===== config.mk =====
export PLATFORM = asap7
export DESIGN_NAME = sprite_line_scheduler
export DESIGN_NICKNAME = d
export VERILOG_FILES = /design/src/rtl/sprite_line_scheduler.sv
export SDC_FILE = /design/constraint.sdc
export NUM_CORES = 1
export LEC_CHECK = 0
export BUFFER_PORTS_ARGS = -buffer_cell BUFx4_ASAP7_75t_R
export CAP_MARGIN = 20
export CORE_UTILIZATION = 30
export CORNER = BC
export DETAILED_ROUTE_END_ITERATION = 8
export SLEW_MARGIN = 20
export SYNTH_ARGS = -nofsm -noshare
export SYNTH_HDL_FRONTEND = slang
export SYNTH_SLANG_ARGS = --single-unit
export TNS_END_PERCENT = 10

===== constraint.sdc =====
# times in ps, capacitances in fF
create_clock -name clk_pixel -period 695 [get_ports clk_pixel]
set_input_delay 139 -clock clk_pixel [delete_from_list [all_inputs] [get_ports clk_pixel]]
set_output_delay 139 -clock clk_pixel [all_outputs]
set_load 2 [all_outputs]

===== src/rtl/sprite_line_scheduler.sv =====
// Per-line sprite scheduler: scans the sprite bank in blanking,
// captures intersecting sprites and feeds them to the line counter.
module sprite_line_scheduler #(
  parameter int NUM_SPRITES = 32,
  parameter int MAX_ACTIVE  = 4,
  parameter int SPRITE_SIZE = 20,
  parameter int size_x      = 10,
  parameter int size_y      = 9
) (
  input  logic                           clk_pixel,
  input  logic                           reset,
  input  logic                           new_line,
  input  logic [size_y-1:0]              line_y,
  input  logic [size_x-1:0]              pixel_x,
  output logic [$clog2(NUM_SPRITES)-1:0] reg_address,
  input  logic [31:0]                    reg_data,
  input  logic                           count_finished,
  output logic                           sprite_on,
  output logic [31:0]                    sprite_datas,
  output logic                           scan_done,
  output logic                           overflow
);

  localparam int AW = $clog2(NUM_SPRITES);
  localparam int CW = $clog2(MAX_ACTIVE + 1);
  localparam int IW = $clog2(MAX_ACTIVE);
  localparam int SW = AW + 1;
  localparam int DW = $clog2(SPRITE_SIZE + 2);
  localparam int XW = size_x + 1;
  localparam int YW = size_y + 1;

  localparam logic [1:0] IDLE  = 2'd0;
  localparam logic [1:0] SCAN  = 2'd1;
  localparam logic [1:0] READY = 2'd2;
  localparam logic [1:0] DRAW  = 2'd3;

  localparam logic [CW-1:0] FULL = CW'(MAX_ACTIVE);
  localparam logic [CW-1:0] C1   = CW'(1);
  localparam logic [SW-1:0] LAST = SW'(NUM_SPRITES);
  localparam logic [SW-1:0] S1   = SW'(1);
  localparam logic [AW-1:0] A1   = AW'(1);
  localparam logic [DW-1:0] TMO  = DW'(SPRITE_SIZE + 1);
  localparam logic [DW-1:0] D1   = DW'(1);
  localparam logic [YW-1:0] SZY  = YW'(SPRITE_SIZE);
  localparam logic [8:0]    SZ9  = 9'(SPRITE_SIZE);
  localparam logic [XW-1:0] X1   = XW'(1);

  logic [1:0]    state;
  logic [SW-1:0] scan_cnt;
  logic [DW-1:0] draw_cnt;
  logic [CW-1:0] cnt;
  logic [31:0]   list [MAX_ACTIVE];

  logic [YW-1:0] ly;
  logic [YW-1:0] wy;
  logic          hit;
  logic [8:0]    row_off;
  logic [31:0]   adj;

  // Match test and row-offset rewrite for the word on reg_data
  always_comb begin
    ly      = YW'(line_y);
    wy      = YW'(reg_data[17:9]);
    hit     = reg_data[28] && (reg_data[26:18] != 9'd0)
              && (ly >= wy) && (ly < wy + SZY);
    row_off = reg_data[8:0]
              + (9'(line_y) - reg_data[17:9]) * SZ9;
    adj     = {reg_data[31:9], row_off};
  end

  logic [XW-1:0] hx;
  logic [XW-1:0] px;
  logic          missed;
  logic          fire;
  logic          draw_exit;
  logic          pop;

  // Head-of-list timing decisions
  always_comb begin
    hx        = XW'(list[0][26:18]);
    px        = XW'(pixel_x);
    missed    = hx <= px;
    fire      = (px + X1) == hx;
    draw_exit = ((draw_cnt != '0) && count_finished)
                || (draw_cnt == TMO);
    pop       = ((state == READY) && (cnt != '0) && missed)
                || ((state == DRAW) && draw_exit);
  end

  // Scheduler state, capture list and registered outputs
  always_ff @(posedge clk_pixel or posedge reset) begin
    if (reset) begin
      state        <= IDLE;
      scan_cnt     <= '0;
      draw_cnt     <= '0;
      cnt          <= '0;
      reg_address  <= '0;
      sprite_on    <= 1'b0;
      sprite_datas <= '0;
      scan_done    <= 1'b0;
      overflow     <= 1'b0;
      for (int i = 0; i < MAX_ACTIVE; i++) list[i] <= '0;
    end else if (new_line) begin
      state       <= SCAN;
      scan_cnt    <= '0;
      draw_cnt    <= '0;
      cnt         <= '0;
      reg_address <= '0;
      sprite_on   <= 1'b0;
      scan_done   <= 1'b0;
      overflow    <= 1'b0;
    end else begin
      unique case (state)
        IDLE: reg_address <= '0;
        SCAN: begin
          scan_cnt    <= scan_cnt + S1;
          reg_address <= reg_address + A1;
          if ((scan_cnt != '0) && hit) begin
            if (cnt == FULL) begin
              overflow <= 1'b1;
            end else begin
              list[cnt[IW-1:0]] <= adj;
              cnt <= cnt + C1;
            end
          end
          if (scan_cnt == LAST) begin
            state       <= READY;
            scan_done   <= 1'b1;
            reg_address <= '0;
          end
        end
        READY: begin
          if (cnt == '0) begin
            state <= IDLE;
          end else if (missed) begin
            cnt <= cnt - C1;
          end else if (fire) begin
            sprite_datas <= list[0];
            sprite_on    <= 1'b1;
            draw_cnt     <= '0;
            state        <= DRAW;
          end
        end
        DRAW: begin
          if (draw_exit) begin
            sprite_on <= 1'b0;
            cnt       <= cnt - C1;
            state     <= READY;
          end else begin
            draw_cnt <= draw_cnt + D1;
          end
        end
      endcase
      if (pop) begin
        for (int i = 0; i < MAX_ACTIVE - 1; i++) list[i] <= list[i+1];
      end
    end
  end

endmodule


==> flow_summary.yaml, run 1 <==
placement:
  pre_cts_slack_ps: 75.8
  dp.cells: 1475
  io_buffers: 94
  gp_congestion: 0.539
  dp_hpwl_um: 2260
drt:
  drt_wl_total_um: 3230
  routed_via_density: 7.00
  drt_iter0_drc: 198
  wl_per_cell_um: 2.14
  first_pass_iters: 4
  drc: 0
  vias: 10556
  ant_nets: 0
floorplanning:
  core_area_um2: 519
  initial_core_util_pct: 30.4
  rows: 84
  die_h_um: 24.9
  die-area_um2: 622
  ios: 95
  dieWidth_um: 24.9
pwr:
  ir_worst_vdd_v: 0.00236
  leakage_nw: 97.3
  power_density_mw_per_mm2: 9410
logic_synthesis:
  synth_cells: 1086
  yosys_warnings: 1
  ys_types: 42
  synth-seq-cells: 184
  ys_seq_area_share_pct: 44.2
  ys.flop_type: "DFFASRHQNx1"
  netlist_area_um2: 158
  syn_area_per_cell_um2: 0.145
  ys_async_sr_fraction_pct: 100
global_routing:
  grt_pass1_wl_um: 5050
  globalRoutem4Util_pct: 1.46
  first_global_vias: 9194
  grt_max_degree: 67
  grt_use_m3_pct: 11.5
  grt-busiest-layer: "M2"
  track_usage_pct: 6.36
  use_m2_pct: 16.5
  grt-ovfl-total: 0
clock_network:
  cts_setup_buffers: 0
  clock_latency_ps: 62
  cts_hold_buf: 0
  clkSinkCount: 184
  cts_buffers: 17
  cts_root_buf: "BUFx8"
  cts_resized: 0
  cts_tree: "built"
  h-tree-depth: 4
  cts.reportedPaths.clkPinSlew_ps: 11
  clockBufferDepth: 2
sta:
  fin_crit_sh_pct: 80.6
  finalHoldViolations: 0
  fin_skew_ps: 6.05
  final.setup.tns_ps: 0
  finalWorstSetupSlack_ps: 135
  slew_headroom_pct: 31.7
  max_freq_mhz: 1790
  tightest_slew_ps: 219
  finalCriticalPeriod_ps: 560
  rsz0062_at_grt: "no"
  drv_slew: 0
  setup_viol: 0
cells_and_area:
  diodes: 0
  final_nets: 1391
  fin_cells: 1509
  fin_util_pct: 35.4
  area_growth_syn_to_layout_pct: 16.5
  drive_above_1_share_pct: 31.8
  final_cell_mix: "DFFASRHQNx1, TIEHIx1, OA21x2"
critical_path:
  required_ps: 736
  critPathLaunchType: "input pin"
  cp-end-kind: "register"
  worstPathMaxFanout: 4
  critPathKind: "input pin to register"
  arrival_ps: 601
job:
  max_cap_violations: 0
worst_hold_path:
  hp-class: "register to register"
status:
  outcome: "completed"
layer usage:
metal | up-vias | routed length [um]
M5 | 2 | 95
M6 | 0 | 0
M2 | 6055 | 1430
M3 | 460 | 1470
M4 | 78 | 228
M1 | 3961 | -
M7 | - | 0
worst max-delay path: stages:
cell,delay [ps]
BUFx4,18
INVx1,12
AND2x2,19
FAx1,19
AND2x2,23
AO221x1,30
AO21x1,24
NAND2x1,14
XNOR2x2,29
FAx1,25
FAx1,57
FAx1,29
XOR2x2,30
XNOR2x2,21
XNOR2x2,24
XNOR2x2,20
XNOR2x2,31
OA211x2,25
AOI21x1,10
where the power goes:
group / internal (W) / switching, W / leakage (nW)
sequential: 0.000525 / 0.000123 / 20.9
clock: 0.000275 / 0.000171 / 7.01
combinational: 0.000346 / 0.000292 / 69.4
total: 0.00115 / 0.000585 / 97.3
final timing paths:
path,from,endpoint,slack [ps],cells after the start
max,line_y[0],list[72]$_DFFE_PP0P_,135,19
min,list[32]$_DFFE_PP0P_,list[32]$_DFFE_PP0P_,39,1
max reg2reg,hx[8]$_DFFE_PP0P_,list[93]$_DFFE_PP0P_,291,10
min reg2reg,list[32]$_DFFE_PP0P_,list[32]$_DFFE_PP0P_,39,1
max in group asynchronous,reset,list[30]$_DFFE_PP0P_,464,4
min in group asynchronous,reset,sprite_datas[8]$_DFFE_PP0P_,94,2
area by class of cell:
cell class              instances  area, um2
well taps                     168       4.90
multi-input cells             705       76.6
clock inverters                 7      0.846
repair buffers                106       11.4
fillers                      2410        335
inverters                     130       5.76
tie cells                     184       8.05
clock buffers                  25       6.62
flip-flops and latches        184       69.8
state kept, by name (all words and copies together) (netlist names):
register and count:
state 2, reg_address 5, draw_cnt 5, sprite_on 1
cnt 3, scan_cnt 6, hx 9, scan_done 1
overflow 1, list 119, sprite_datas 32
logic make-up (layout without fill, tap and decap cells):
logic type	count (synthesis)	in the layout	share of synthesized area, %
other	1	184	0.0277
DFF	184	184	44.2
and+or+nand+nor	283	283	16.6
adders and majority gates	11	11	1.28
buffers and inverters	196	268	7.33
xor gates and xnor gates	36	36	3.66
AOI/OAI and AO/OA	375	375	27.0
through the flow:
stage                     hold slack, ps  total power [W]  cell area, um2
after detailed placement            39.3          0.00129             176
after CTS                           39.5          0.00174             183
final                               39.3          0.00173             184
after global routing                40.7          0.00179             184
after floorplan                     37.5          0.00123             166
after global placement              38.5          0.00129             176
cells in the mapped netlist (5+ instances only):
master       number  share of area, %
AND2x2           26               1.4
AO21x1           51               2.8
OAI21x1          11              0.81
AND4x1            8              0.52
NOR2x1           12              0.67
FAx1              8               1.0
OR4x1            10              0.65
OR2x2            19               1.1
OA211x2           9              0.67
OAI22x1          49               4.5
OR3x1            16              0.89
BUFx6f           11               1.0
AO221x1           9              0.83
BUFx2            43               2.0
DFFASRHQNx1     184                44
AOI21x1          10              0.74
BUFx3            10              0.55
NAND2x1         161               8.9
INVx1           128               3.5
XOR2x2           11               1.1
NAND3x1           5              0.51
XNOR2x2          25               2.5
AO22x1           44               3.7
OA21x2          180                12
AND3x1           17              0.94
No activity file was read; power rests on OpenSTA's default activity.
==> run 2, diff against run 1 <==
clock period = 545 ps   (was 695 ps; I/O delays follow)
==> run 2 against run 1 <==
  * Core utilization grew 0.26 points
  * Clock power increased by 23%
  * Sequential share of layout area down 0.28 points
  * Combinational power is 32% higher
  * Global-route usage is essentially flat
  * Total power rose by 28%
  * Register-to-register slack lost 110 ps
  * First-iteration DRC count grew 14%
  * Critical path depth is the same
  * Sequential cell count is the same
  * Via count increased by 1.3%
  * Design area grew 0.74%
==> flow_summary.yaml, run 2 (same netlist as run 1, synthesis figures left out) <==
cells_and_area:
  diodes: 0
  area_growth_syn_to_layout_pct: 17.4
  top_regs: "list (119), sprite_datas (32), hx (9)"
  final_cell_mix: "DFFASRHQNx1, TIEHIx1, OA21x2"
  final_nets: 1411
  largest_register_ff_count: 119
  fin_cells: 1529
  fin_util_pct: 35.7
  drive_above_1_share_pct: 32.8
  regMostFlops: "list"
global_routing:
  grt_pass1_wl_um: 5050
  track_usage_pct: 6.33
  grt_max_degree: 67
  first_global_vias: 9398
  grt-ovfl-total: 0
critical_path:
  startpoint: "line_y[1]"
  worstPathMaxFanout: 4
  cp-end-kind: "register"
  critPathKind: "input pin to register"
  critPathLaunchType: "input pin"
  required_ps: 594
  timing.rr.start: "scan_cnt[3]$_DFFE_PP0P_"
  arrival_ps: 547
pwr:
  ir_worst_vdd_v: 0.00358
  power_density_mw_per_mm2: 11900
  leakage_nw: 98.3
clock_network:
  cts_tree: "built"
  cts_buffers: 17
  cts_hold_buf: 0
  clkSinkCount: 184
  cts_setup_buffers: 0
  cts_resized: 0
  h-tree-depth: 4
  clock_latency_ps: 70
  clockBufferDepth: 2
  cts.reportedPaths.clkPinSlew_ps: 14
  cts_root_buf: "BUFx8"
floorplanning:
  ios: 95
  rows: 84
  initial_core_util_pct: 30.4
  die-area_um2: 622
  core_area_um2: 519
  dieWidth_um: 24.9
  die_h_um: 24.9
sta:
  fin_crit_sh_pct: 91.5
  slew_headroom_pct: 19.5
  finalCriticalPeriod_ps: 499
  final.setup.tns_ps: 0
  max_freq_mhz: 2010
  drv_slew: 0
  rsz0062_at_grt: "no"
  fin_skew_ps: 17.9
  tightest_slew_ps: 258
  setup_viol: 0
  finalHoldViolations: 0
placement:
  dp.cells: 1497
  gp_congestion: 0.540
  io_buffers: 94
  dp_hpwl_um: 2230
drt:
  wl_per_cell_um: 2.09
  drt_iter0_drc: 226
  first_pass_iters: 4
  routed_via_density: 6.99
  drc: 0
  drt_wl_total_um: 3200
  vias: 10694
  ant_nets: 0
worst_hold_path:
  min_from: "list[32]$_DFFE_PP0P_"
  hp-class: "register to register"
job:
  max_cap_violations: 0
status:
  outcome: "completed"
==> run 2: changes by cell type in the layout (fill, tap and decap cells not counted) <==
cell,before,now
CKINVDCx5p33,1,2
AND2x4,1,2
BUFx2,2,1
BUFx8,5,2
BUFx3,5,24
INVx4,2,6
BUFx6f,5,8
BUFx16f,18,16
AND2x2,26,25
BUFx12,2,1
==> run 2: metal layers <==
metal	GRT usage (%)	vias up	routed length, um
M2	16.1	6149	1410
M4	1.50	75	207
M1	-	4001	-
M5	1.71	2	87
M7	0	-	0
M3	11.8	465	1490
M6	0	2	0
==> run 2: layout make-up <==
class / instances / area, um2
clock buffer: 20 / 5.79
clock inverter: 12 / 1.52
fill: 2418 / 334
inverter: 130 / 5.76
multi-input combinational: 705 / 76.7
sequential: 184 / 69.8
tap: 168 / 4.90
tie: 184 / 8.05
timing repair buffer: 126 / 12.9
==> run 2: stage by stage <==
stage	hold WS, ps	cell area (um2)	total power (W)	setup WS [ps]
after floorplan	37.5	166	0.00156	0.457
after CTS	39.7	185	0.00221	41.1
after global routing	40.7	185	0.00229	37.2
after global placement	38.8	178	0.00166	-10.8
after detailed placement	39.4	178	0.00166	-19.3
final	39.1	185	0.00221	46.3
==> run 2: worst max-delay path, stage by stage <==
cell and delay, ps:
BUFx4 16, INVx1 15, AO31x2 19, AO31x2 17, XNOR2x2 26, XNOR2x2 22
XNOR2x2 26, OR3x1 21, INVx1 12, FAx1 49, FAx1 29, FAx1 22
XOR2x2 30, XNOR2x2 21, XNOR2x2 24, XNOR2x2 21, XNOR2x2 30, OAI22x1 13
OA21x2 22
==> run 2: path summary, 6_finish.rpt <==
check	to	slack (ps)	cells after the start
setup / recovery	list[40]$_DFFE_PP0P_	46	19
hold / removal	list[32]$_DFFE_PP0P_	39	1
setup reg to reg	list[39]$_DFFE_PP0P_	177	9
hold reg to reg	list[32]$_DFFE_PP0P_	39	1
max in group asynchronous	list[27]$_DFFE_PP0P_	348	3
min in group asynchronous	sprite_datas[7]$_DFFE_PP0P_	77	2
==> run 2: power breakdown <==
group / internal, W / switching, W
clock: 0.000320 / 0.000229
sequential: 0.000670 / 0.000156
combinational: 0.000464 / 0.000374
==> run 3, diff against run 2 <==
BUFFER_PORTS_ARGS = -buffer_cell BUFx2_ASAP7_75t_R   (was -buffer_cell BUFx4_ASAP7_75t_R)
CORE_ASPECT_RATIO = 0.6   (was default)
SLEW_MARGIN = default   (was 20)
==> run 3 against run 2 <==
  * Clock power up 2%
  * Combinational power is 0.7% lower
  * Critical path type unchanged
  * Via count up 1.0%
  * Clock skew decreased by 11 ps
  * Clock-buffer cell count down 3
  * Sequential cell count unchanged
  * Cell count stayed put
  * Largest cell class unchanged
  * Critical path depth did not move
  * Register-to-register slack gained 17 ps
  * Total power is 0.29% higher
  * Hold slack gained 0.30 ps
  * Die area increased by 0.49%
==> flow_summary.yaml, run 3 (same netlist as run 1, synthesis figures left out) <==
cells_and_area:
  top_regs: "list (119), sprite_datas (32), hx (9)"
  final_cell_mix: "DFFASRHQNx1, TIEHIx1, OA21x2"
  fillCellCount: 2411
  regMostFlops: "list"
  area_growth_syn_to_layout_pct: 16.7
  drive_above_1_share_pct: 33.1
  final_nets: 1416
  design_area_um2: 184
  largest_register_ff_count: 119
  diodes: 0
  area.sequential_um2: 69.8
  multi_input_area_um2: 76.7
pwr:
  seqPwrFrac_pct: 37.3
  combPwrFrac_pct: 37.5
  p_int_w: 0.00143
  p_switching_w: 0.000791
  swShare_pct: 35.6
  power_density_mw_per_mm2: 12000
  p_total_w: 0.00222
  clkPwrFrac_pct: 25.2
  ir_worst_vdd_v: 0.00338
  leakage_nw: 95.5
critical_path:
  rr_worst_depth: 8
  worstPathMaxFanout: 4
  crit_top_cell: "XNOR2x2"
  path_cells: "BUFx2 -> INVx1 -> AND2x4 -> FAx1 -> OR2x2 -> AO221x1 -> AO21x1 -> NAND2x1 -> XNOR2x2 -> FAx1 -> FAx1 -> FAx1 -> XOR2x2 -> XNOR2x2 -> XNOR2x2 -> XNOR2x2 -> XNOR2x2 -> OAI22x1 -> OA21x2"
  critPathKind: "input pin to register"
  reg2reg_slack_ps: 194
  r2r-end: "sprite_datas[2]$_DFFE_PP0P_"
  cp-end-kind: "register"
  timing.rr.start: "hx[7]$_DFFE_PP0P_"
  arrival_ps: 543
  cp_slowest_cell: "FAx1"
  slowest_delay_ps: 46
  required_ps: 588
  critPathLaunchType: "input pin"
sta:
  finalHoldViolations: 0
  drv_slew: 0
  fin_crit_sh_pct: 91.6
  finalCriticalPeriod_ps: 499
  max_freq_mhz: 2000
  fin_skew_ps: 7.07
  rsz0062_at_grt: "no"
  setup_viol: 0
  tightest_slew_ps: 225
  slew_headroom_pct: 29.8
drt:
  drc: 0
  first_pass_iters: 4
  drt_wl_total_um: 3350
  drt_iter0_drc: 306
  vias: 10801
  routed_via_density: 7.06
  ant_nets: 0
  wl_per_cell_um: 2.19
placement:
  gp_congestion: 0.551
  place_area_um2: 176
  dp_hpwl_um: 2380
  io_buffers: 94
global_routing:
  first_global_vias: 9325
  grt_pass1_wl_um: 5220
  grt-ovfl-total: 0
  grt_max_degree: 56
  track_usage_pct: 6.57
clock_network:
  cts_setup_buffers: 0
  clockBufferDepth: 2
  cts.reportedPaths.clkPinSlew_ps: 12
  clock_latency_ps: 64
  cts_buffers: 17
  h-tree-depth: 4
  cts_resized: 0
  clkSinkCount: 184
  cts_hold_buf: 0
  cts_tree: "built"
  cts_root_buf: "BUFx8"
status:
  outcome: "completed"
floorplanning:
  rows: 65
  ios: 95
  core_area_um2: 518
  dieWidth_um: 31.6
  initial_core_util_pct: 30.5
  die_h_um: 19.8
  die-area_um2: 625
worst_hold_path:
  min_from: "list[32]$_DFFE_PP0P_"
  min_path_cells: 1
  min_to: "list[32]$_DFFE_PP0P_"
  hp-class: "register to register"
job:
  max_cap_violations: 0
-- run 3: cell count changes in the layout (fill, tap and decap cells not counted), sizes merged --
cell	previous run	this run
CKINVDC	2	8
BUF	146	148
INV	140	137
-- run 3: power by group through the flow --
stage          registers [W]  clock network (W)  logic (W)
6_report            0.000828           0.000559   0.000832
5_1_grt             0.000840           0.000585   0.000872
4_1_cts             0.000829           0.000569   0.000826
3_5_place_dp        0.000838                  0   0.000823
3_3_place_gp        0.000839                  0   0.000817
2_1_floorplan       0.000811                  0   0.000754
-- run 3: metrics by stage --
step	worst slack [ps]	hold WS [ps]	setup TNS (ps)	instances	util, %
finish	45.5	39.4	0	1529	35.5
global route	33.1	41.4	0	1529	35.5
CTS	45.8	39.2	0	1529	35.5
detailed placement	-14.9	39.1	-41.5	1497	33.9
global placement	-9.34	38.8	-22.2	1496	33.8
floorplan	0.457	37.5	0	1269	-
-- run 3: cell type report --
class / instances / share of cell area, %
multi-input cells: 705 / 41.6
flip-flops and latches: 184 / 37.9
repair buffers: 131 / 5.76
tie cells: 184 / 4.37
inverters: 130 / 3.13
clock buffers: 17 / 2.88
well taps: 163 / 2.58
clock inverters: 15 / 1.78
-- run 3: routing by layer --
metal,vias up,track usage [%],wire [um]
M3,541,10.7,1390
M6,0,0,0
M5,0,1.40,95
M1,4011,-,-
M2,6161,18.2,1590
M7,-,0,0
M4,88,2.10,279
-- run 3: worst max path at each step --
stage	startpoint	end	slack (ps)	cells after the start
floorplan	reg_data[9]	list[72]$_DFFE_PP0P_	0.5	18
global placement	line_y[0]	list[72]$_DFFE_PP0P_	-9	19
detailed placement	line_y[0]	list[72]$_DFFE_PP0P_	-15	19
CTS	line_y[0]	list[72]$_DFFE_PP0P_	46	19
global route	line_y[0]	list[104]$_DFFE_PP0P_	33	19
finish	line_y[0]	list[40]$_DFFE_PP0P_	46	19
-- run 3: worst max-delay path: cells and delay by family --
kind / cells / cell delay (ps)
simple gates: 3 / 54
compound gates: 4 / 84
fa+ha+maj: 4 / 115
buf+inv: 2 / 24
xor+xnor: 6 / 154
